===== config.mk =====
export PLATFORM = ihp-sg13g2
export DESIGN_NAME = uart_rx_ctrl_flat
export DESIGN_NICKNAME = d
export VERILOG_FILES = /design/src/rtl/uart_rx_ctrl_if.sv /design/src/rtl/uart_rx_ctrl.sv /design/src/flat_wrapper.sv
export SDC_FILE = /design/constraint.sdc
export NUM_CORES = 1
export LEC_CHECK = 0
export BUFFER_PORTS_ARGS = -buffer_cell sg13g2_buf_2
export CORE_UTILIZATION = 48
export CTS_CLUSTER_SIZE = 4
export DETAILED_ROUTE_END_ITERATION = 10
export PLACE_DENSITY = 0.84
export SYNTH_ARGS = -nofsm -noshare
export SYNTH_HDL_FRONTEND = slang
export SYNTH_SLANG_ARGS = --single-unit

===== constraint.sdc =====
create_clock -name clk -period 0.86 [get_ports clk]
set_input_delay 0.172 -clock clk [delete_from_list [all_inputs] [get_ports clk]]
set_output_delay 0.172 -clock clk [all_outputs]
set_load 0.02 [all_outputs]

===== src/rtl/uart_rx_ctrl_if.sv =====
// ============================================================================
// uart_rx_ctrl_if : serial line, shift-register and host signals of the UART RX control stage
// Revision 1.0
// ============================================================================
`default_nettype none

interface uart_rx_ctrl_if;
  logic       serial_in;
  logic [7:0] packet_data;
  logic       stop_bit;
  logic       data_read;
  logic       shift_strobe;
  logic [7:0] rx_data;
  logic       data_ready;
  logic       overrun_error;
  logic       framing_error;
  logic       rx_busy;

  modport master (
    output serial_in, packet_data, stop_bit, data_read,
    input  shift_strobe, rx_data, data_ready, overrun_error, framing_error, rx_busy
  );

  modport slave (
    input  serial_in, packet_data, stop_bit, data_read,
    output shift_strobe, rx_data, data_ready, overrun_error, framing_error, rx_busy
  );
endinterface

`default_nettype wire


===== src/rtl/uart_rx_ctrl.sv =====
// ============================================================================
// uart_rx_ctrl : start-bit validation, bit-centre shift strobes, receive buffer and error flags
// Revision 1.0
// ============================================================================
`default_nettype none

module uart_rx_ctrl #(
  parameter int CLKS_PER_BIT = 10
) (
  input  logic          clk,
  input  logic          n_rst,
  uart_rx_ctrl_if.slave bus
);

  localparam int TW = $clog2(CLKS_PER_BIT) + 1;
  localparam logic [TW-1:0] C_HALF = TW'(CLKS_PER_BIT / 2);
  localparam logic [TW-1:0] C_LAST = TW'(CLKS_PER_BIT - 1);
  localparam logic [TW-1:0] C_PRE  = TW'(CLKS_PER_BIT - 2);
  localparam logic [TW-1:0] C_ONE  = TW'(1);

  localparam logic [1:0] IDLE      = 2'd0;
  localparam logic [1:0] START_CHK = 2'd1;
  localparam logic [1:0] RECV      = 2'd2;
  localparam logic [1:0] STOP_CHK  = 2'd3;

  logic          r_sync1;
  logic          r_sync2;
  logic          r_prev;
  logic [1:0]    r_state;
  logic [1:0]    w_next;
  logic [TW-1:0] r_timer;
  logic [3:0]    r_bit_cnt;
  logic          r_strobe;
  logic          r_busy;
  logic [7:0]    r_rx_data;
  logic          r_ready;
  logic          r_overrun;
  logic          r_framing;

  logic w_rx_s;
  logic w_start_edge;
  logic w_at_half;
  logic w_bit_end;
  logic w_start_ok;
  logic w_load;
  logic w_frame_bad;

  assign w_rx_s       = r_sync2;
  assign w_start_edge = r_prev & ~w_rx_s;
  assign w_at_half    = (r_timer == C_HALF);
  assign w_bit_end    = (r_timer == C_LAST);
  assign w_start_ok   = (r_state == START_CHK) && w_at_half && !w_rx_s;
  assign w_load       = (r_state == STOP_CHK) && bus.stop_bit;
  assign w_frame_bad  = (r_state == STOP_CHK) && !bus.stop_bit;

  always_ff @(posedge clk or negedge n_rst) begin
    if (!n_rst) begin
      r_sync1 <= 1'b1;
      r_sync2 <= 1'b1;
      r_prev  <= 1'b1;
    end else begin
      r_sync1 <= bus.serial_in;
      r_sync2 <= r_sync1;
      r_prev  <= r_sync2;
    end
  end

  always_comb begin
    w_next = r_state;
    case (r_state)
      IDLE:      if (w_start_edge) w_next = START_CHK;
      START_CHK: if (w_at_half) w_next = w_rx_s ? IDLE : RECV;
      RECV:      if (w_bit_end && (r_bit_cnt == 4'd8)) w_next = STOP_CHK;
      STOP_CHK:  w_next = IDLE;
      default:   w_next = IDLE;
    endcase
  end

  // Timer restarts on every state change and at each bit boundary in RECV,
  // so in RECV it reads N-1 exactly on the strobe cycles.
  always_ff @(posedge clk or negedge n_rst) begin
    if (!n_rst) begin
      r_state   <= IDLE;
      r_timer   <= '0;
      r_bit_cnt <= 4'd0;
      r_strobe  <= 1'b0;
      r_busy    <= 1'b0;
    end else begin
      r_state  <= w_next;
      r_strobe <= (r_state == RECV) && (r_timer == C_PRE);
      r_busy   <= (w_next != IDLE);

      if (w_next != r_state)
        r_timer <= '0;
      else if ((r_state == RECV) && w_bit_end)
        r_timer <= '0;
      else if (r_state != IDLE)
        r_timer <= r_timer + C_ONE;
      else
        r_timer <= '0;

      if (r_state != RECV)
        r_bit_cnt <= 4'd0;
      else if (w_bit_end)
        r_bit_cnt <= r_bit_cnt + 4'd1;
    end
  end

  // A load coinciding with a host read keeps data_ready set and suppresses overrun.
  always_ff @(posedge clk or negedge n_rst) begin
    if (!n_rst) begin
      r_rx_data <= 8'h00;
      r_ready   <= 1'b0;
      r_overrun <= 1'b0;
      r_framing <= 1'b0;
    end else begin
      if (w_load) begin
        r_rx_data <= bus.packet_data;
        r_ready   <= 1'b1;
        r_overrun <= r_ready & ~bus.data_read;
      end else if (bus.data_read) begin
        r_ready   <= 1'b0;
        r_overrun <= 1'b0;
      end

      if (w_start_ok)
        r_framing <= 1'b0;
      else if (w_frame_bad)
        r_framing <= 1'b1;
    end
  end

  assign bus.shift_strobe  = r_strobe;
  assign bus.rx_data       = r_rx_data;
  assign bus.data_ready    = r_ready;
  assign bus.overrun_error = r_overrun;
  assign bus.framing_error = r_framing;
  assign bus.rx_busy       = r_busy;

endmodule

`default_nettype wire


===== src/flat_wrapper.sv =====
// flat-port wrapper written by rule: the top's interface ports become plain ports
module uart_rx_ctrl_flat 
#(
  parameter int CLKS_PER_BIT = 10
)
  (clk, n_rst, bus_serial_in, bus_packet_data, bus_stop_bit, bus_data_read, bus_shift_strobe, bus_rx_data, bus_data_ready, bus_overrun_error, bus_framing_error, bus_rx_busy);
  uart_rx_ctrl_if bus_i ();
  input  logic clk;
  input  logic n_rst;
  input wire logic [$bits(bus_i.serial_in)-1:0] bus_serial_in;
  input wire logic [$bits(bus_i.packet_data)-1:0] bus_packet_data;
  input wire logic [$bits(bus_i.stop_bit)-1:0] bus_stop_bit;
  input wire logic [$bits(bus_i.data_read)-1:0] bus_data_read;
  output wire logic [$bits(bus_i.shift_strobe)-1:0] bus_shift_strobe;
  output wire logic [$bits(bus_i.rx_data)-1:0] bus_rx_data;
  output wire logic [$bits(bus_i.data_ready)-1:0] bus_data_ready;
  output wire logic [$bits(bus_i.overrun_error)-1:0] bus_overrun_error;
  output wire logic [$bits(bus_i.framing_error)-1:0] bus_framing_error;
  output wire logic [$bits(bus_i.rx_busy)-1:0] bus_rx_busy;
  assign bus_i.serial_in = bus_serial_in;
  assign bus_i.packet_data = bus_packet_data;
  assign bus_i.stop_bit = bus_stop_bit;
  assign bus_i.data_read = bus_data_read;
  assign bus_shift_strobe = bus_i.shift_strobe;
  assign bus_rx_data = bus_i.rx_data;
  assign bus_data_ready = bus_i.data_ready;
  assign bus_overrun_error = bus_i.overrun_error;
  assign bus_framing_error = bus_i.framing_error;
  assign bus_rx_busy = bus_i.rx_busy;
  uart_rx_ctrl #(.CLKS_PER_BIT(CLKS_PER_BIT)) u_core (.clk(clk), .n_rst(n_rst), .bus(bus_i));
endmodule

==> results of run 1 <==
sequential cells by signal, summed over array words and instances, names as in the netlist, 2 cells and up:
register	count
u_core.r_bit_cnt	4
u_core.r_timer	5
u_core.r_state	2
u_core.bus.rx_data	8
area by class of cell:
type | count | area share
clock buffers | 5 | 0.0175
clock inverters | 1 | 0.00210
inverters | 6 | 0.0126
multi-input cells | 67 | 0.290
flip-flops and latches | 27 | 0.515
repair buffers | 49 | 0.163
per-layer routing:
| metal | part of all wire | vias to the layer above | track usage |
|---|---|---|---|
| Metal5 | 0 | - | 0 |
| Metal4 | 0.024 | 0 | 0.00141 |
| Metal3 | 0.36 | 23 | 0.0685 |
| Metal2 | 0.61 | 402 | 0.153 |
| Metal1 | - | 477 | - |
kinds of logic after synthesis:
group	share of synthesized area
mux	0.0679
buf+inv	0.0322
compound gates	0.0543
simple gates	0.173
xor+xnor	0.0543
flops	0.618
power by group through the flow:
stage / clock network (mW) / logic (mW) / registers, mW
final: 0.358 / 0.798 / 2.22
after global routing: 0.409 / 0.881 / 2.24
after CTS: 0.368 / 0.792 / 2.21
after detailed placement: 0 / 0.755 / 2.25
after global placement: 0 / 0.732 / 2.23
after floorplan: 0 / 0.390 / 2.30
metrics by stage:
step	utilization	total power [mW]
6_report	0.608	3.38
4_1_cts	0.604	3.37
3_3_place_gp	0.581	2.97
2_1_floorplan	-	2.69
5_1_grt	0.608	3.53
3_5_place_dp	0.581	3.00
what timing repair did:
| action | in CTS | in global routing |
|---|---|---|
| setup endpoints to repair | 18 | 23 |
| pin swaps | 10 | 10 |
| setup buffers | 4 | 1 |
| gates resized for setup | 5 | 6 |
critical path, cell delays in order, from the launching register on:
cell and delay [ns]:
dfrbpq_2 0.21, nor2_2 0.12, nand4_1 0.20, buf_1 0.12
xnor2_1 0.10, nor2_1 0.06
cells in the final DEF (no fill, tap or decap):
cell type,instances
nor4_2,1
nor2b_2,2
and3_1,1
and2_1,5
inv_1,7
a22oi_1,1
a21oi_1,5
nor3_1,1
mux2_1,8
nor4_1,2
a221oi_1,1
dfrbpq_1,21
buf_1,16
dfrbpq_2,6
nand3_1,4
nor2_2,1
xor2_1,2
or3_1,1
nor2b_1,2
buf_2,37
nand2b_1,1
buf_4,1
nor2_1,10
nand2_1,3
xnor2_1,6
or2_1,1
nand4_1,3
o21ai_1,5
or4_1,1
worst paths after layout:
path                                   start                    end  slack, ns
setup / recovery           u_core.r_timer[4]    u_core.r_bit_cnt[2]      -0.08
hold / removal                 bus_serial_in         u_core.r_sync1       0.08
setup reg to reg           u_core.r_timer[4]    u_core.r_bit_cnt[2]      -0.08
hold reg to reg               u_core.r_sync1         u_core.r_sync2       0.21
max in group asynchronous              n_rst     u_core.bus.rx_busy       0.38
min in group asynchronous              n_rst  u_core.bus.rx_data[0]       0.21
==> flow_summary.json, run 1 <==
{
  "cts-root-buf": "buf_2",
  "io-pin-count": 26,
  "grt_pass1_vias": 939,
  "clock_path_buffers": 2,
  "yosysSeqAreaShare": 0.618,
  "num_tap_cells": 0,
  "row_count": 17,
  "dp_slack_ns": -0.0827,
  "cts_tree": "done",
  "period_minus_slack_ns": 0.937,
  "crit_type": "reg2reg",
  "switchingPower_mw": 0.791,
  "via_per_inst": 5.82,
  "dieWidth_um": 102,
  "worstHoldPathCells": 2,
  "cp.arrival_ns": 1.01,
  "dr_wl_metal3_um": 1310,
  "drt-total-wl_um": 3600,
  "gp_congestion": 0.459,
  "setup_slack_ns": -0.0772,
  "netlist_top_cells_area": "dfrbpq_1 (62%), mux2_1 (6.8%), xnor2_1 (4.1%)",
  "grt-ovfl-total": 0,
  "worst_setup_path_start_kind": "flip-flop",
  "drc": 0,
  "fin_skew_ns": 0.00695,
  "die_h_um": 102,
  "synth.distinct_cells": 26,
  "antenna_cells": 0,
  "post-route-period-util": 1.09,
  "post-synth-top-count-cell": "dfrbpq_1",
  "crit_required_ns": 0.93,
  "drtIter0Drc": 56,
  "dp.cells": 144,
  "wl_metal2_um": 2210,
  "nets": 169,
  "fmax_mhz": 1070,
  "r2r_cells": 5,
  "seqPwrFrac": 0.658,
  "synthCells": 104,
  "clk_latency_ns": 0.20,
  "critPathMaxFanout": 7,
  "holdCritPathClass": "in2reg",
  "swShare": 0.234,
  "yosysTopAreaCell": "dfrbpq_1",
  "postRouteAntennaNets": 0,
  "fill_cells": 213,
  "grt_antenna_before_repair": 0,
  "final_cells": 155,
  "vias": 902,
  "tightest_slew_ns": 0.217,
  "synth.top_cells.by_count": "dfrbpq_1 (27), nor2_1 (10), mux2_1 (8), inv_1 (6), xnor2_1 (6)",
  "comb_power_share": 0.236,
  "pwr-share-clk": 0.106,
  "rsz0062_at_grt": "yes",
  "final_area_um2": 2590,
  "cts_sinks": 27,
  "ctsHoldBuffers": 0,
  "cap_violations": 0,
  "slew_headroom": 0.914,
  "fin_hold_ws_ns": 0.0775,
  "postPlaceCellArea_um2": 2470,
  "multi_input_area_um2": 751,
  "routed-wl-metal4_um": 86,
  "intPower_mw": 2.58,
  "core-area_um2": 4260,
  "hold_violations": 0,
  "wl_per_cell_um": 23.2,
  "setup_viol": 6,
  "status": "finished, violations left",
  "regArea_um2": 1330,
  "portBuffers": 25,
  "leakage_nw": 120,
  "vdd_drop_max_mv": 10.6,
  "ys_seq_elements": 27,
  "synth_top_area_share": 0.618,
  "syn_nets": 117,
  "hpwl_um": 2910,
  "final.setup.tns_ns": -0.230,
  "grt_use_total": 0.0526,
  "violations": "negative setup slack",
  "h-tree-depth": 2,
  "dieArea_um2": 10400,
  "grt_pass1_wl_um": 6030,
  "drv_fanout": 0,
  "area_growth_pct": 21.0,
  "syn_area_per_cell_um2": 20.6,
  "power_density_nw_per_um2": 1300,
  "drive_gt1_frac": 0.310,
  "cts.clk_slew.worst_paths_ns": 0.08,
  "yosysWarnings": 1,
  "synth_area_um2": 2140,
  "grt_max_degree": 9,
  "start_util": 0.503,
  "drt-pass1-iter-count": 4,
  "end_kind": "flip-flop",
  "cts_made_buffers": 5,
  "maxSlewViolCount": 0,
  "ys.flop_type": "dfrbpq_1"
}
Power figures use the tool's default switching activity.
==> run 2: changes to the inputs <==
--- a/config.mk
+++ b/config.mk
@@ -6,10 +6,11 @@
 export NUM_CORES = 1
 export LEC_CHECK = 0
 export BUFFER_PORTS_ARGS = -buffer_cell sg13g2_buf_2
-export CORE_UTILIZATION = 48
+export CORE_ASPECT_RATIO = 1.2
+export CORE_UTILIZATION = 40
 export CTS_CLUSTER_SIZE = 4
 export DETAILED_ROUTE_END_ITERATION = 10
-export PLACE_DENSITY = 0.84
+export PLACE_DENSITY = 0.73
 export SYNTH_ARGS = -nofsm -noshare
 export SYNTH_HDL_FRONTEND = slang
 export SYNTH_SLANG_ARGS = --single-unit
==> run 2 against run 1 <==
Net effect: the flow still finishes with violations (negative setup slack); via count fell by 1.9%; critical path depth did not move; first-iteration DRC count fell by 45%; cell count rose by 5.2%; total power rose by 5.2%; count of clock-buffer cells in the layout did not move; worst hold slack improved by 0.0067 ns; critical path type unchanged; critical endpoint is now u_core.r_bit_cnt[3]; largest power group unchanged.
==> flow_summary.json, run 2 (synthesized netlist as in run 1, its figures left out) <==
{
  "dp.cells": 147,
  "start_util": 0.427,
  "cts_made_buffers": 5,
  "wl_per_cell_um": 21.8,
  "drive_gt1_frac": 0.325,
  "maxSlewViolCount": 0,
  "comb_power_share": 0.245,
  "rsz0062_at_grt": "yes",
  "power_density_nw_per_um2": 1310,
  "period_minus_slack_ns": 0.892,
  "largest_register_ffs": 8,
  "grt_pass1_vias": 942,
  "drv_fanout": 0,
  "num_tap_cells": 0,
  "fill_cells": 269,
  "gp_congestion": 0.540,
  "drt-pass1-iter-count": 4,
  "clock_path_buffers": 2,
  "critPathSlowestCell": "dfrbpq_2",
  "regArea_um2": 1340,
  "row_count": 20,
  "cap_violations": 0,
  "via_per_inst": 5.43,
  "grt_util_metal2": 0.122,
  "leakage_nw": 159,
  "fin_skew_ns": 0.00253,
  "cts_sinks": 27,
  "drtIter0Drc": 31,
  "drt-total-wl_um": 3550,
  "grt-ovfl-total": 0,
  "switchingPower_mw": 0.803,
  "final_area_um2": 2720,
  "drc": 0,
  "crit_required_ns": 0.94,
  "h-tree-depth": 2,
  "hold_start": "bus_serial_in",
  "pwr-share-clk": 0.129,
  "grt_pass1_wl_um": 5720,
  "multi_input_area_um2": 766,
  "cp.arrival_ns": 0.97,
  "slew_headroom": 0.932,
  "worst_setup_path_start_kind": "flip-flop",
  "nets": 177,
  "portBuffers": 25,
  "ctsHoldBuffers": 0,
  "rrSetupSlack_ns": -0.03,
  "violations": "negative setup slack",
  "area_growth_pct": 27.1,
  "die_h_um": 115,
  "cts_tree": "done",
  "vias": 885,
  "status": "finished, violations left",
  "end_kind": "flip-flop",
  "final_cells": 163,
  "holdCritPathClass": "in2reg",
  "postPlaceCellArea_um2": 2500,
  "tightest_slew_ns": 0.172,
  "vdd_drop_max_mv": 12.6,
  "setup_viol": 9,
  "critPathTopFamily": "simple AND/OR/NAND/NOR gates",
  "worstPathCellList": "nor2b_2, nand4_1, buf_1, o21ai_1, a21oi_1",
  "cts-root-buf": "buf_4",
  "hpwl_um": 2660,
  "p_total_mw": 3.55,
  "dieArea_um2": 11700,
  "cts.clk_slew.worst_paths_ns": 0.05,
  "core-area_um2": 5010,
  "crit_type": "reg2reg",
  "grt_max_degree": 9,
  "critPathMaxFanout": 4,
  "timing.rr.start": "u_core.r_timer[3]",
  "fmax_mhz": 1120,
  "clk_latency_ns": 0.19,
  "grtUsagemetal4": 0.00177,
  "hold_violations": 0,
  "setup_slack_ns": -0.0315,
  "setup.worst_path.start": "u_core.r_timer[3]",
  "busiest_layer": "Metal2",
  "final.setup.tns_ns": -0.0907,
  "intPower_mw": 2.75,
  "postRouteAntennaNets": 0,
  "dieWidth_um": 102,
  "final_common_cell": "buf_2",
  "crit_buf_inv": 1,
  "io-pin-count": 26,
  "swShare": 0.226,
  "post-route-period-util": 1.04,
  "use_metal3": 0.0678,
  "antenna_cells": 0,
  "grt_use_total": 0.0456,
  "seqPwrFrac": 0.626,
  "slowest_delay_ns": 0.20,
  "grt_antenna_before_repair": 0,
  "final_cell_mix": "buf_2 (31), buf_1 (22), dfrbpq_1 (20)"
}
-- run 2: changes by cell type in the layout (fill, tap and decap cells not counted), sizes merged --
cell / previous run / this run
buf: 54 / 62
-- run 2: timing repair --
item | CTS | global route
setup buffers | 4 | 6
endpoints found under the setup margin | 17 | 16
pin swaps | 4 | 7
gates resized for setup | 8 | 5
-- run 2: worst register-to-register path, stage by stage (launching register included) --
cell      delay [ns]
dfrbpq_2        0.20
nor2b_2         0.14
nand4_1         0.16
buf_1           0.11
o21ai_1         0.10
a21oi_1         0.07
-- run 2: through the flow --
step           hold WS (ns)  utilization  worst slack, ns
3_3_place_gp          0.185        0.500         -0.00487
4_1_cts              0.0791        0.526          -0.0174
5_1_grt              0.0731        0.543           -0.100
6_report             0.0841        0.543          -0.0315
2_1_floorplan         0.184            -           0.0143
3_5_place_dp          0.187        0.500          -0.0361
-- run 2: worst paths after layout --
path / endpoint / cells after the start
max: u_core.r_bit_cnt[3] / 5
min: u_core.r_sync1 / 2
max reg2reg: u_core.r_bit_cnt[3] / 5
min in group asynchronous: u_core.r_timer[3] / 1
min reg2reg: u_core.r_sync2 / 0
max in group asynchronous: u_core.r_bit_cnt[2] / 2
-- run 2: final cells by class --
cell class,count,area share
multi-input cells,67,0.282
flip-flops and latches,27,0.491
repair buffers,57,0.187
inverters,6,0.0120
clock buffers,5,0.0267
clock inverters,1,0.00200
-- run 2: power by group through the flow --
stage,registers (mW),logic (mW),clock network [mW]
finish,2.22,0.871,0.457
global route,2.26,0.950,0.514
CTS,2.24,0.781,0.476
detailed placement,2.24,0.757,0
global placement,2.24,0.742,0
floorplan,2.30,0.390,0
-- run 2: per-layer routing --
layer / up-vias / wire length [um]
Metal4: 0 / 87
Metal3: 18 / 1540
Metal5: - / 0
Metal1: 494 / -
Metal2: 373 / 1920
==> run 3: changes to the inputs <==
--- a/config.mk
+++ b/config.mk
@@ -7,9 +7,11 @@
 export LEC_CHECK = 0
 export BUFFER_PORTS_ARGS = -buffer_cell sg13g2_buf_2
 export CORE_ASPECT_RATIO = 1.2
+export CORE_MARGIN = 20
 export CORE_UTILIZATION = 40
 export CTS_CLUSTER_SIZE = 4
 export DETAILED_ROUTE_END_ITERATION = 10
+export GPL_TIMING_DRIVEN = 0
 export PLACE_DENSITY = 0.73
 export SYNTH_ARGS = -nofsm -noshare
 export SYNTH_HDL_FRONTEND = slang
==> run 3 against run 2 <==
Net effect: the flow still finishes with violations (negative setup slack); register-to-register slack about the same; critical path depth stayed put; critical endpoint is now u_core.r_state[1]; die area is 9.5% higher; cell count is 0.61% higher; sequential power hardly changed; worst hold slack gained 0.0040 ns; first-iteration DRC count is 68% higher.
==> flow_summary.json, run 3 (synthesized netlist as in run 1, its figures left out) <==
{
  "status": "finished, violations left",
  "violations": "negative setup slack",
  "slew_headroom": 0.912,
  "clock_path_buffers": 2,
  "grt_pass1_vias": 977,
  "drive_gt1_frac": 0.305,
  "vias": 907,
  "final_cells": 164,
  "multi_input_area_um2": 762,
  "cts_made_buffers": 5,
  "hpwl_um": 2820,
  "seqPwrFrac": 0.605,
  "leakage_nw": 159,
  "dieWidth_um": 107,
  "fin_skew_ns": 0.00635,
  "wl_per_cell_um": 24.2,
  "pwr-share-clk": 0.127,
  "period_minus_slack_ns": 0.902,
  "swShare": 0.230,
  "final_area_um2": 2770,
  "fmax_mhz": 1110,
  "setup_viol": 6,
  "drc": 0,
  "worst_setup_path_start_kind": "flip-flop",
  "h-tree-depth": 2,
  "clk_latency_ns": 0.19,
  "power_density_nw_per_um2": 1330,
  "cts_sinks": 27,
  "cts-root-buf": "buf_4",
  "drt-pass1-iter-count": 4,
  "die_h_um": 120,
  "rrSetupSlack_ns": -0.04,
  "nets": 178,
  "critPathTopFamily": "simple AND/OR/NAND/NOR gates",
  "fill_cells": 265,
  "cap_violations": 0,
  "via_per_inst": 5.53,
  "routed-wl-metal4_um": 108,
  "drt-total-wl_um": 3970,
  "portBuffers": 25,
  "vdd_drop_max_mv": 9.91,
  "holdCritPathClass": "in2reg",
  "grt-ovfl-total": 0,
  "postPlaceCellArea_um2": 2420,
  "crit_buf_inv": 1,
  "dp.cells": 136,
  "grt_pass1_wl_um": 6170,
  "rsz0062_at_grt": "yes",
  "crit_type": "reg2reg",
  "cts.clk_slew.worst_paths_ns": 0.05,
  "critPathMaxFanout": 6,
  "drv_fanout": 0,
  "crit_required_ns": 0.94,
  "io-pin-count": 26,
  "gp_congestion": 0.532,
  "comb_power_share": 0.269,
  "num_tap_cells": 0,
  "grt_use_total": 0.0452,
  "start_util": 0.427,
  "area_growth_pct": 29.3,
  "final_common_cell": "buf_2",
  "maxSlewViolCount": 0,
  "core-area_um2": 5010,
  "grt_max_degree": 9,
  "wl_metal2_um": 2120,
  "post-route-period-util": 1.05,
  "critPathSlowestCell": "dfrbpq_2",
  "drtIter0Drc": 52,
  "intPower_mw": 2.84,
  "regArea_um2": 1330,
  "setup_slack_ns": -0.0424,
  "ctsHoldBuffers": 0,
  "largest_register_ffs": 8,
  "postRouteAntennaNets": 0,
  "hold_violations": 0,
  "tightest_slew_ns": 0.221,
  "cts_tree": "done",
  "final_cell_mix": "buf_2 (29), buf_1 (24), dfrbpq_1 (21)",
  "slowest_delay_ns": 0.19,
  "cp.arrival_ns": 0.98,
  "worstPathCellList": "nor2_2, nand3_1, buf_4, nor4_2, or2_1",
  "grt_antenna_before_repair": 0,
  "end_kind": "flip-flop",
  "switchingPower_mw": 0.847,
  "dr_wl_metal3_um": 1740,
  "row_count": 20,
  "dieArea_um2": 12800,
  "antenna_cells": 0
}
run 3: power groups by stage:
stage	clock network (mW)	registers, mW	logic (mW)
final	0.468	2.23	0.990
after global placement	0	2.21	0.735
after floorplan	0	2.30	0.390
after detailed placement	0	2.21	0.775
after CTS	0.479	2.23	0.937
after global routing	0.531	2.25	1.07
run 3: through the flow:
stage	util	power, mW	setup slack, ns	TNS, ns	hold slack, ns
final	0.552	3.69	-0.0424	-0.123	0.0881
after global routing	0.552	3.86	-0.116	-0.972	0.0719
after CTS	0.534	3.64	-0.0193	-0.0193	0.0820
after detailed placement	0.483	2.99	-0.147	-2.29	0.208
after global placement	0.472	2.94	-0.0657	-0.441	0.185
after floorplan	-	2.69	0.0143	0	0.184
run 3: path summary, 6_finish.rpt:
path	cells after the start	to	startpoint
worst max-delay path	5	u_core.r_state[1]	u_core.r_timer[4]
worst min-delay path	2	u_core.r_sync1	bus_serial_in
worst max register to register	5	u_core.r_state[1]	u_core.r_timer[4]
worst min register to register	0	u_core.r_sync2	u_core.r_sync1
max in group asynchronous	3	u_core.bus.framing_error	n_rst
min in group asynchronous	2	u_core.r_timer[4]	n_rst
run 3: cell type report:
type                            count  area share
Sequential cell                    27       0.482
Buffer                              3      0.0151
Inverter                            6      0.0118
Clock buffer                        5      0.0262
Multi-Input combinational cell     67       0.276
Timing Repair Buffer               55       0.187
Clock inverter                      1     0.00197
run 3: layer usage:
| layer | share of wire | global-route usage |
|---|---|---|
| Metal2 | 0.53 | 0.113 |
| Metal3 | 0.44 | 0.0711 |
| Metal4 | 0.027 | 0.00153 |
| Metal5 | 0 | 0 |
run 3: worst register-to-register path: stages, from the launching register on:
cell	delay [ns]
dfrbpq_2	0.19
nor2_2	0.12
nand3_1	0.11
buf_4	0.10
nor4_2	0.15
or2_1	0.11
run 3: what timing repair did:
item	4_1_cts	5_1_grt
setup endpoints to repair	20	19
pin swaps	7	15
resized for setup	16	4
setup buffers	14	9
